File: src/rtl/alu_pkg.sv
// Shared types and constants for the LEGv8 multi-cycle ALU control unit.
// Optional SDIV support is enabled by defining ALU_DIV_EN.
package alu_pkg;

    typedef enum logic [3:0] {
        CTL_AND     = 4'b0000,
        CTL_ORR     = 4'b0001,
        CTL_ADD     = 4'b0010,
        CTL_EOR     = 4'b0011,
        CTL_SUB     = 4'b0110,
        CTL_PASSB   = 4'b0111,
        CTL_LSL     = 4'b1000,
        CTL_LSR     = 4'b1001,
        CTL_MUL     = 4'b1010,
        CTL_SDIV    = 4'b1011,
        CTL_ILLEGAL = 4'b1111
    } alu_ctl_e;

    localparam logic [10:0] OP_ADD  = 11'b10001011000;
    localparam logic [10:0] OP_SUB  = 11'b11001011000;
    localparam logic [10:0] OP_AND  = 11'b10001010000;
    localparam logic [10:0] OP_ORR  = 11'b10101010000;
    localparam logic [10:0] OP_EOR  = 11'b11001010000;
    localparam logic [10:0] OP_LSL  = 11'b11010011011;
    localparam logic [10:0] OP_LSR  = 11'b11010011010;
    localparam logic [10:0] OP_MUL  = 11'b10011011000;
    localparam logic [10:0] OP_SDIV = 11'b10011010110;

    localparam logic [1:0] ALUOP_MEM   = 2'b00;
    localparam logic [1:0] ALUOP_CBZ   = 2'b01;
    localparam logic [1:0] ALUOP_RTYPE = 2'b10;

    typedef enum logic [1:0] {
        ST_IDLE = 2'b00,
        ST_RUN  = 2'b01,
        ST_DONE = 2'b10
    } mc_state_e;

endpackage

File: src/rtl/alu_ctrl_dec.sv
// Combinational decode of (ALUOp, opcode) into the ALU select and op class.
// SDIV decodes only when ALU_DIV_EN is defined; otherwise it is illegal.
module alu_ctrl_dec
    import alu_pkg::*;
(
    input  logic [1:0]  ALUOp,
    input  logic [10:0] opcode,
    output logic [3:0]  ALUCtl,
    output logic        is_mc,
    output logic        is_illegal
);

    alu_ctl_e ctl;

    // NOTE: every output of a combinational block gets a default first, so no path can infer a latch.
    always_comb begin
        ctl   = CTL_ILLEGAL;
        is_mc = 1'b0;
        case (ALUOp)
            ALUOP_MEM: ctl = CTL_ADD;
            ALUOP_CBZ: ctl = CTL_PASSB;
            ALUOP_RTYPE: begin
                case (opcode)
                    OP_ADD: ctl = CTL_ADD;
                    OP_SUB: ctl = CTL_SUB;
                    OP_AND: ctl = CTL_AND;
                    OP_ORR: ctl = CTL_ORR;
                    OP_EOR: ctl = CTL_EOR;
                    OP_LSL: ctl = CTL_LSL;
                    OP_LSR: ctl = CTL_LSR;
                    OP_MUL: begin
                        ctl   = CTL_MUL;
                        is_mc = 1'b1;
                    end
`ifdef ALU_DIV_EN
                    OP_SDIV: begin
                        ctl   = CTL_SDIV;
                        is_mc = 1'b1;
                    end
`endif
                    default: ctl = CTL_ILLEGAL;
                endcase
            end
            default: ctl = CTL_ILLEGAL;
        endcase
    end

    assign ALUCtl     = ctl;
    assign is_illegal = (ctl == CTL_ILLEGAL);

endmodule

File: src/rtl/alu_ctrl_mc.sv
// Multi-cycle ALU control: decode plus an IDLE/RUN/DONE sequencer for MUL/SDIV.
// Define ALU_DIV_EN to accept SDIV; without it SDIV is reported illegal.
module alu_ctrl_mc
    import alu_pkg::*;
#(
    parameter int DATA_W  = 64,
    parameter int MUL_BPC = 1
) (
    input  logic                      clk,
    input  logic                      rst,
    input  logic                      valid,
    input  logic                      flush,
    input  logic [10:0]               opcode,
    input  logic [1:0]                ALUOp,
    output logic [3:0]                ALUCtl,
    output logic                      stall,
    output logic                      mc_start,
    output logic                      mc_step,
    output logic                      mc_done,
    output logic [$clog2(DATA_W)-1:0] iter,
    output logic                      illegal
);

    localparam int ITER_W = $clog2(DATA_W);
    localparam int N_MUL  = DATA_W / MUL_BPC;
`ifdef ALU_DIV_EN
    localparam int N_DIV  = DATA_W;
`endif

    logic [3:0]        dec_ctl;
    logic              dec_mc;
    logic              dec_illegal;
    mc_state_e         state;
    logic [3:0]        ctl_q;
    logic [ITER_W-1:0] iter_q;
    logic [ITER_W-1:0] start_iter;
    logic              accept;

    alu_ctrl_dec u_dec (
        .ALUOp      (ALUOp),
        .opcode     (opcode),
        .ALUCtl     (dec_ctl),
        .is_mc      (dec_mc),
        .is_illegal (dec_illegal)
    );

    always_comb begin
        start_iter = ITER_W'(N_MUL - 1);
`ifdef ALU_DIV_EN
        if (dec_ctl == CTL_SDIV)
            start_iter = ITER_W'(N_DIV - 1);
`endif
    end

    assign accept = valid && dec_mc && !flush && (state == ST_IDLE);

    // NOTE: sequential state uses non-blocking assignments so every register samples pre-edge values.
    always_ff @(posedge clk) begin
        if (rst) begin
            state  <= ST_IDLE;
            iter_q <= '0;
            ctl_q  <= 4'b0000;
        end else if (flush) begin
            state  <= ST_IDLE;
            iter_q <= '0;
        end else begin
            case (state)
                ST_IDLE: begin
                    if (accept) begin
                        state  <= ST_RUN;
                        iter_q <= start_iter;
                        ctl_q  <= dec_ctl;
                    end
                end
                // Exit at zero so the down-counter never wraps.
                ST_RUN: begin
                    if (iter_q == '0)
                        state <= ST_DONE;
                    else
                        iter_q <= iter_q - ITER_W'(1);
                end
                ST_DONE: state <= ST_IDLE;
                default: state <= ST_IDLE;
            endcase
        end
    end

    // Handshake outputs are forced low while reset is held; ALUCtl keeps decoding.
    always_comb begin
        ALUCtl   = dec_ctl;
        stall    = 1'b0;
        mc_start = 1'b0;
        mc_step  = 1'b0;
        mc_done  = 1'b0;
        illegal  = 1'b0;
        if (!rst) begin
            case (state)
                ST_IDLE: begin
                    stall    = accept;
                    mc_start = accept;
                    illegal  = valid && dec_illegal;
                end
                ST_RUN: begin
                    ALUCtl  = ctl_q;
                    stall   = 1'b1;
                    mc_step = 1'b1;
                end
                ST_DONE: begin
                    ALUCtl  = ctl_q;
                    mc_done = 1'b1;
                end
                default: ALUCtl = dec_ctl;
            endcase
        end
    end

    assign iter = iter_q;

endmodule

File: config.mk
export PLATFORM = ihp-sg13g2
export DESIGN_NAME = alu_ctrl_mc
export DESIGN_NICKNAME = d
export VERILOG_FILES = /design/src/rtl/alu_pkg.sv /design/src/rtl/alu_ctrl_dec.sv /design/src/rtl/alu_ctrl_mc.sv
export SDC_FILE = /design/constraint.sdc
export NUM_CORES = 1
export LEC_CHECK = 0
export ABC_AREA = 1
export BUFFER_PORTS_ARGS = -buffer_cell sg13g2_buf_4
export CAP_MARGIN = 10
export CORE_AREA = 18 18 81 84
export DETAILED_ROUTE_END_ITERATION = 6
export DIE_AREA = 0 0 99 102
export PLACE_DENSITY = 0.74
export SLEW_MARGIN = 0
export SYNTH_ARGS = -nofsm -noshare
export SYNTH_HDL_FRONTEND = slang
export SYNTH_SLANG_ARGS = --single-unit
File: constraint.sdc
create_clock -name clk -period 1.1 [get_ports clk]
set_input_delay 0.11 -clock clk [delete_from_list [all_inputs] [get_ports clk]]
set_output_delay 0.11 -clock clk [all_outputs]
set_load 0.02 [all_outputs]
==> results of run 1 <==
-- per-stage QoR --
step	instances	utilization [%]
2_1_floorplan	139	-
4_1_cts	196	58.1
5_1_grt	204	63.4
6_report	204	63.4
3_5_place_dp	184	54.5
3_3_place_gp	184	54.5
-- logic make-up (layout without fill, tap and decap cells) --
kind of cell,Yosys count,count (layout)
flip-flops,12,12
AND/OR/NAND/NOR,67,67
other,1,12
AO/OA/AOI/OAI,25,25
buffers and inverters,23,88
-- how the worst max path moves through the flow --
| stage | depth (start not counted) | start | slack [ns] | to |
|---|---|---|---|---|
| after floorplan | 8 | iter[0] | -0.07 | iter[0] |
| after global placement | 8 | iter[1] | -0.01 | iter[2] |
| after detailed placement | 8 | iter[0] | -0.02 | iter[3] |
| after CTS | 7 | state[1] | -0.04 | ALUCtl[1] |
| after global routing | 11 | opcode[3] | -0.14 | ALUCtl[2] |
| final | 5 | state[0] | -0.04 | ALUCtl[3] |
-- what timing repair did --
action,4_1_cts,5_1_grt
cloned,0,0
hold buffers,0,0
setup endpoints to repair,12,18
resized for setup,10,28
setup buffers,8,8
pin swaps,7,19
-- final cells by class --
class,instances,share of cell area (%)
multi-input combinational,92,34.9
timing repair buffer,62,30.6
sequential,12,23.4
inverter,22,6.35
tie,12,3.42
clock buffer,4,1.36
-- layer usage --
layer   track usage, %  vias up  share of wire [%]
Metal1               -      566                  -
Metal2            13.6      451                 58
Metal3            7.17       22                 39
Metal4           0.235        0                2.8
Metal5               0        -                  0
-- report_power, final --
part | internal [mW] | switching, mW
registers | 0.584 | 0.00000332
logic | 0.0620 | 0.0497
clock network | 0.0648 | 0.0898
total | 0.711 | 0.140
-- placed cells by master (no fill, tap or decap), types with 3 or more instances in the layout --
cell / instances
nand2_1: 12
buf_1: 29
nand2_2: 6
dfrbpq_2: 4
buf_4: 25
inv_2: 4
nand3_1: 12
nor2_1: 8
a21oi_1: 12
dfrbpq_1: 8
inv_1: 13
buf_8: 4
o21ai_1: 11
inv_4: 4
nand2b_1: 3
tiehi: 12
buf_2: 6
nor2_2: 12
-- registers in the layout (all words and copies together) (netlist names) --
register / count
ctl_q: 4
iter: 6
state: 2
-- worst max-delay path, stage by stage (launching register included) --
cell and delay, ns:
dfrbpq_2 0.21, nor3_1 0.22, nor2_2 0.13, buf_1 0.10, a21oi_1 0.08, buf_4 0.11
==> metrics, run 1 <==
status=finished with violations; failing checks=setup timing; Max-Cap Viols=0; Initial Utilization=38.6%; die height=102 um; Clk Latency, worst-skew pair=0.17 ns; clock sinks=12; Hold Path Class=in2reg; FMAX=0.880 GHz; maximum vdd drop=4.93 mV; top-area cell type share of the netlist area=37.9%; antenna cells=0; pins over their fanout limit=0; Register Area=595 sq um; # Taps=0; setup violators final=6; Synth Cell Area=1550 sq um; worst-path fanout max=6; Die W=99 um; Avg Cell Area, Syn=12.1 sq um; CTS Buf Count=3; pre-CTS WS=-0.0247 ns; Netlist cell types=24; CP Data Arrival Time=1.03 ns; CTS clk-pin slew, worst paths=0.07 ns; Final period util=103%; compound-gate portion of the synthesized area=14.9%; Die ar.=10100 sq um; initial antenna violation count=0; Crit path required time=0.99 ns; pwr/cell area=334 nW/um^2; hold_sp=rst; Port Buffers=31; Top FF cell, synth=dfrbpq_1; H-tree levels=1; Tmin final=1.14 ns; Site Rows=17; setup slack after layout=-0.0357 ns; DRT Wirelength=3700 um; Placed Area=2190 sq um; fin area=2540 sq um; Mapped Cells=128; largest family of logic cells by synthesized area=simple AND/OR/NAND/NOR gates; Lkg Pwr=111 nW; routed wl Metal3=1450 um; DR WL/cell=18.2 um; Reg2Reg Depth=8; FILL cells=220; gp weighted congestion=0.465; most frequent cells after synthesis=inv_1 (18), nor2_1 (18), nand2_1 (17), a21oi_1 (13); worst setup path class=reg2out; I/O pins=32; final net count=222; first-pass GRT wire length=5720 um; Overall Power=851 uW; Hold Violations, Final=0; area leader, netlist=dfrbpq_1; CTS tree=built; r2r startpoint=iter[0]; WL Metal4=103 um; clock root cell=buf_2; P&R area growth vs syn=64.2%; setup_tns=-0.116 ns; GRT Overall Usage=5.08%; Slew @ Worst Pin=0.233 ns; post-synthesis simple-gate area fraction=37.4%; DR vias=1039; core area=4010 sq um; vias in the first global route=1004; Pre-antenna DRT Iters=4; Pins Over Slew Limit=0; warnings from Yosys=1; Startpoint Class=flop; Min Hold Slack=0.102 ns; register area share after synthesis=37.9%; remaining global-route overflow=0; DP HPWL=2960 um; clock skew=0.000340 ns; Residual DRC=0; Hold Crit Depth=2; flops & latches, synth=12; post-detailed-route count of antenna-violating nets=0; hold endpoint=ctl_q[3]; mux cell area share after synthesis=0%; Multi-input gate area=887 sq um; fraction of layout cells with a size suffix above 1=35.8%; RSZ-0062 raised after global routing=true; Metal2 wire length=2150 um; Slew headroom=90.7%; largest net degree at the start of global routing=9; CP endpoint kind=output pin; clock tree buffer depth=2; vias per inst=5.09; first-iteration detailed-routing DRC count=63; Critical R2R Capture=iter[4]; top post-synthesis cells by area=dfrbpq_1 (38%), nor2_1 (8.4%), nand2_1 (8.0%); Worst R2R Setup Slack=-0.02 ns; XOR/XNOR share of the synthesized area=0%
No activity file was read; power rests on OpenSTA's default activity.
==> inputs of run 2 (changes only) <==
Settings changed: CORE_AREA 18 18 81 84 to 18 18 98 101, DIE_AREA 0 0 99 102 to 0 0 116 119, PLACE_DENSITY 0.74 to 0.52.
==> run 2 against run 1 <==
- worst setup slack got worse by 0.0053 ns
- critical path type unchanged
- non-clock buffer count rose by 1
- hold slack improved by 0.0042 ns
- first-iteration DRC count fell by 25%
- largest power group unchanged
- the flow still finishes with violations (setup timing)
==> metrics, run 2 (synthesized netlist as in run 1, its figures left out) <==
Metal2 wire length=2530 um; RSZ-0062 raised after global routing=true; Pins Over Slew Limit=0; Max-Cap Viols=0; most frequent cells in the layout=buf_1 (27), buf_4 (25), nor2_2 (16), nand3_1 (12), tiehi (12); CP Data Arrival Time=1.03 ns; worst-path fanout max=2; Crit path required time=0.99 ns; fraction of layout cells with a size suffix above 1=44.9%; Hold Buf Count CTS=0; Hold Path Class=in2reg; Die W=116 um; routed wl Metal3=1640 um; failing checks=setup timing; pwr/cell area=348 nW/um^2; I/O pins=32; clock root cell=buf_4; Placed Area=2220 sq um; DR vias=1005; Hold Violations, Final=0; fin area=2670 sq um; Die ar.=13800 sq um; DP HPWL=3150 um; GRT Overall Usage=3.89%; DR WL/cell=20.4 um; core area=6330 sq um; CTS Buf Count=3; gp weighted congestion=0.515; Startpoint Class=flop; clock sinks=12; Lkg Pwr=239 nW; Slew @ Worst Pin=0.178 ns; commonest non-fill, non-tap cell in the layout=buf_1; first-iteration detailed-routing DRC count=47; Port Buffers=31; initial antenna violation count=0; CTS tree=built; clock skew=0.00253 ns; Final period util=104%; Initial Utilization=24.5%; post-detailed-route count of antenna-violating nets=0; setup violators final=7; final net count=223; P&R area growth vs syn=72.5%; setup_tns=-0.122 ns; Site Rows=21; FMAX=0.876 GHz; largest net degree at the start of global routing=9; Pre-antenna DRT Iters=4; DRT Wirelength=4190 um; vias per inst=4.90; CTS clk-pin slew, worst paths=0.05 ns; first-pass GRT wire length=6080 um; Tmin final=1.14 ns; status=finished with violations; FILL cells=441; CP endpoint kind=output pin; worst setup path class=reg2out; Slew headroom=92.9%; max reg flops=6; pins over their fanout limit=0; Residual DRC=0; Overall Power=931 uW; setup slack after layout=-0.0410 ns; Final Core Density=42.3%; Clk Latency, worst-skew pair=0.18 ns; antenna cells=0; # Taps=0; die height=119 um; vias in the first global route=1027; H-tree levels=1; remaining global-route overflow=0; clock tree buffer depth=2; maximum vdd drop=2.96 mV; WL Metal4=20 um
## run 2: path summary, 6_finish.rpt
check / start / endpoint / slack [ns] / cells past startpoint
setup reg to reg: state[1] / iter[0] / -0.02 / 9
hold / removal: rst / ctl_q[3] / 0.11 / 2
setup / recovery: state[1] / mc_start / -0.04 / 7
hold reg to reg: ctl_q[0] / ctl_q[0] / 0.29 / 1
## run 2: critical path, cell delays in order, from the launching register on
cell      delay (ns)
dfrbpq_1        0.20
inv_2           0.04
nand3_1         0.12
nor4_2          0.13
buf_1           0.11
nand3_1         0.09
nor2_2          0.09
buf_8           0.09
## run 2: report_power, final
part           total, mW  switching, mW  internal, mW
Sequential         0.588     0.00000363         0.588
Combinational      0.130         0.0571        0.0729
Clock              0.212          0.101         0.111
Total              0.931          0.158         0.772
## run 2: through the flow
stage / hold slack, ns / instances / setup slack [ns]
floorplan: 0.163 / 139 / -0.0663
global placement: 0.274 / 188 / -0.0291
detailed placement: 0.279 / 188 / -0.0342
CTS: 0.0929 / 197 / -0.0601
global route: 0.102 / 205 / -0.132
finish: 0.106 / 205 / -0.0410
## run 2: metal layers
metal,share of wire [%],vias up,track usage (%)
Metal5,0,-,0
Metal4,0.48,0,0
Metal3,39,4,5.79
Metal2,60,430,10.5
Metal1,-,571,-
## run 2: layout make-up
cell class	count	area [sq um]	share of cell area, %
Tie cell	12	87.1	3.26
Inverter	22	169	6.31
Multi-Input combinational cell	92	953	35.6
Timing Repair Buffer	63	818	30.6
Sequential cell	12	595	22.3
Clock buffer	4	50.8	1.90
## run 2: what timing repair did
action | CTS | global route
pin swaps | 3 | 21
setup buffers | 5 | 9
resized for setup | 9 | 52
setup endpoints to repair | 11 | 18
==> inputs of run 3 (changes only) <==
Settings changed: CORE_AREA 18 18 98 101 to 18 18 104 107, DIE_AREA 0 0 116 119 to 0 0 122 125, PLACE_DENSITY 0.52 to 0.51, SYNTH_HIERARCHICAL set to 1.
==> run 3 against run 2 <==
- the flow still finishes with violations (setup timing)
- die area increased by 10%
- clock-buffer cell count decreased by 1
- maximum frequency increased by 0.16%
- power increased by 0.65%
- synthesized area increased by 14%
- sequential power about the same
- hold slack improved by 0.089 ns
- combinational power increased by 10%
- non-clock buffer count increased by 3
- largest power group unchanged
==> metrics, run 3 <==
core area=7430 sq um; Pre-antenna DRT Iters=4; Final period util=104%; Netlist cell types=26; Initial Utilization=23.8%; most instantiated library cell after synthesis=nor2_1; max reg flops=6; flops & latches, synth=12; Residual DRC=0; first-iteration detailed-routing DRC count=34; worst setup path class=in2out; vias per inst=4.81; CP Data Arrival Time=1.03 ns; I/O pins=32; P&R area growth vs syn=57.9%; Overall Power=937 uW; CTS tree=built; failing checks=setup timing; H-tree levels=1; most frequent cells in the layout=buf_1 (30), buf_4 (28), nor2_1 (20), inv_1 (17), nor2_2 (14); Avg Cell Area, Syn=12.0 sq um; largest net degree at the start of global routing=9; pins over their fanout limit=0; Reg2Reg Depth=10; Placed Area=2400 sq um; commonest non-fill, non-tap cell in the layout=buf_1; Lkg Pwr=305 nW; gp weighted congestion=0.468; clock tree buffer depth=2; maximum vdd drop=2.71 mV; Die ar.=15300 sq um; clock root cell=buf_4; CTS Buf Count=3; DRT Wirelength=4170 um; top-area cell type share of the netlist area=33.3%; setup_tns=-0.0909 ns; fin area=2790 sq um; Top FF cell, synth=dfrbpq_1; remaining global-route overflow=0; antenna cells=0; post-detailed-route count of antenna-violating nets=0; Hold Buf Count CTS=0; first-pass GRT wire length=6440 um; DP HPWL=3210 um; top post-synthesis cells by area=dfrbpq_1 (33%), nor2_1 (11%), a21oi_1 (7.2%); Hold Crit Depth=4; placed cells=205; register area share after synthesis=33.3%; status=finished with violations; Slew @ Worst Pin=0.189 ns; RSZ-0062 raised after global routing=true; DR WL/cell=18.5 um; Final Non-Filler Cells=225; Hold Violations, Final=0; Site Rows=23; clock skew=0.00293 ns; Port Buffers=31; setup violators final=5; FMAX=0.878 GHz; Min Hold Slack=0.196 ns; most frequent cells after synthesis=nor2_1 (26), inv_1 (19), a21oi_1 (14), dfrbpq_1 (12), nand2_1 (11); pwr/cell area=336 nW/um^2; die height=125 um; worst-path fanout max=3; clock sinks=12; initial antenna violation count=0; # Taps=0; Startpoint Class=primary input; warnings from Yosys=4; final net count=244; vias in the first global route=1082; Die W=122 um; Slew headroom=92.5%; Max-Cap Viols=0; Mapped Cells=147; Clk Latency, worst-skew pair=0.18 ns; Pins Over Slew Limit=0; setup slack after layout=-0.0392 ns; DR vias=1082; CTS clk-pin slew, worst paths=0.05 ns; Crit path required time=0.99 ns; fraction of layout cells with a size suffix above 1=38.2%; Synth Cell Area=1770 sq um; CP endpoint kind=output pin; GRT Overall Usage=3.73%; Tmin final=1.14 ns; Hold Path Class=in2reg; area leader, netlist=dfrbpq_1
## run 3: layout make-up
cell class | instances | area, sq um
fillers | 514 | 4640
multi-input cells | 107 | 1050
repair buffers | 66 | 840
flip-flops and latches | 12 | 590
inverters | 25 | 180
tie cells | 12 | 87.1
clock buffers | 3 | 43.5
## run 3: stage by stage
| stage | setup slack [ns] | util [%] |
|---|---|---|
| global placement | -0.0597 | 32.3 |
| CTS | -0.00149 | 34.3 |
| global route | -0.132 | 37.5 |
| floorplan | 0.0609 | - |
| detailed placement | -0.0411 | 32.3 |
| finish | -0.0392 | 37.5 |
## run 3: cell families after synthesis
kind of cell           Yosys count  synth area share (%)
and+or+nand+nor                 84                  43.2
buffers and inverters           27                  11.3
AOI/OAI and AO/OA               23                  11.8
DFF                             12                  33.3
other                            1                 0.411
## run 3: path summary, 6_finish.rpt
check | to | slack (ns) | startpoint
hold / removal | state[0] | 0.20 | flush
setup / recovery | ALUCtl[2] | -0.04 | opcode[7]
setup reg to reg | iter[2] | 0.11 | state[0]
hold reg to reg | ctl_q[0] | 0.30 | ctl_q[0]
## run 3: repair_timing
item / in CTS / in global routing
setup buffers: 10 / 9
setup endpoints to repair: 6 / 16
pin swaps: 7 / 18
cloned: 0 / 0
gates resized for setup: 8 / 27
## run 3: metal layers
metal	routed length, um	vias up	track usage (%)	part of all wire (%)
Metal3	1570	12	5.37	38
Metal1	-	616	-	-
Metal4	26	0	0	0.62
Metal2	2580	454	9.99	62
Metal5	0	-	0	0
## run 3: critical path, stage by stage
cell	delay [ns]
buf_4	0.06
inv_1	0.04
nand2_1	0.07
nor2_2	0.10
nand3_1	0.14
nand2_2	0.07
nor2_2	0.06
nor3_2	0.12
nor2_2	0.06
nor2_2	0.06
a21oi_2	0.04
buf_8	0.09
## run 3: power breakdown
part	switching, mW	internal (mW)
Sequential	0.00000343	0.587
Combinational	0.0629	0.0802
Clock	0.105	0.101
Total	0.168	0.768
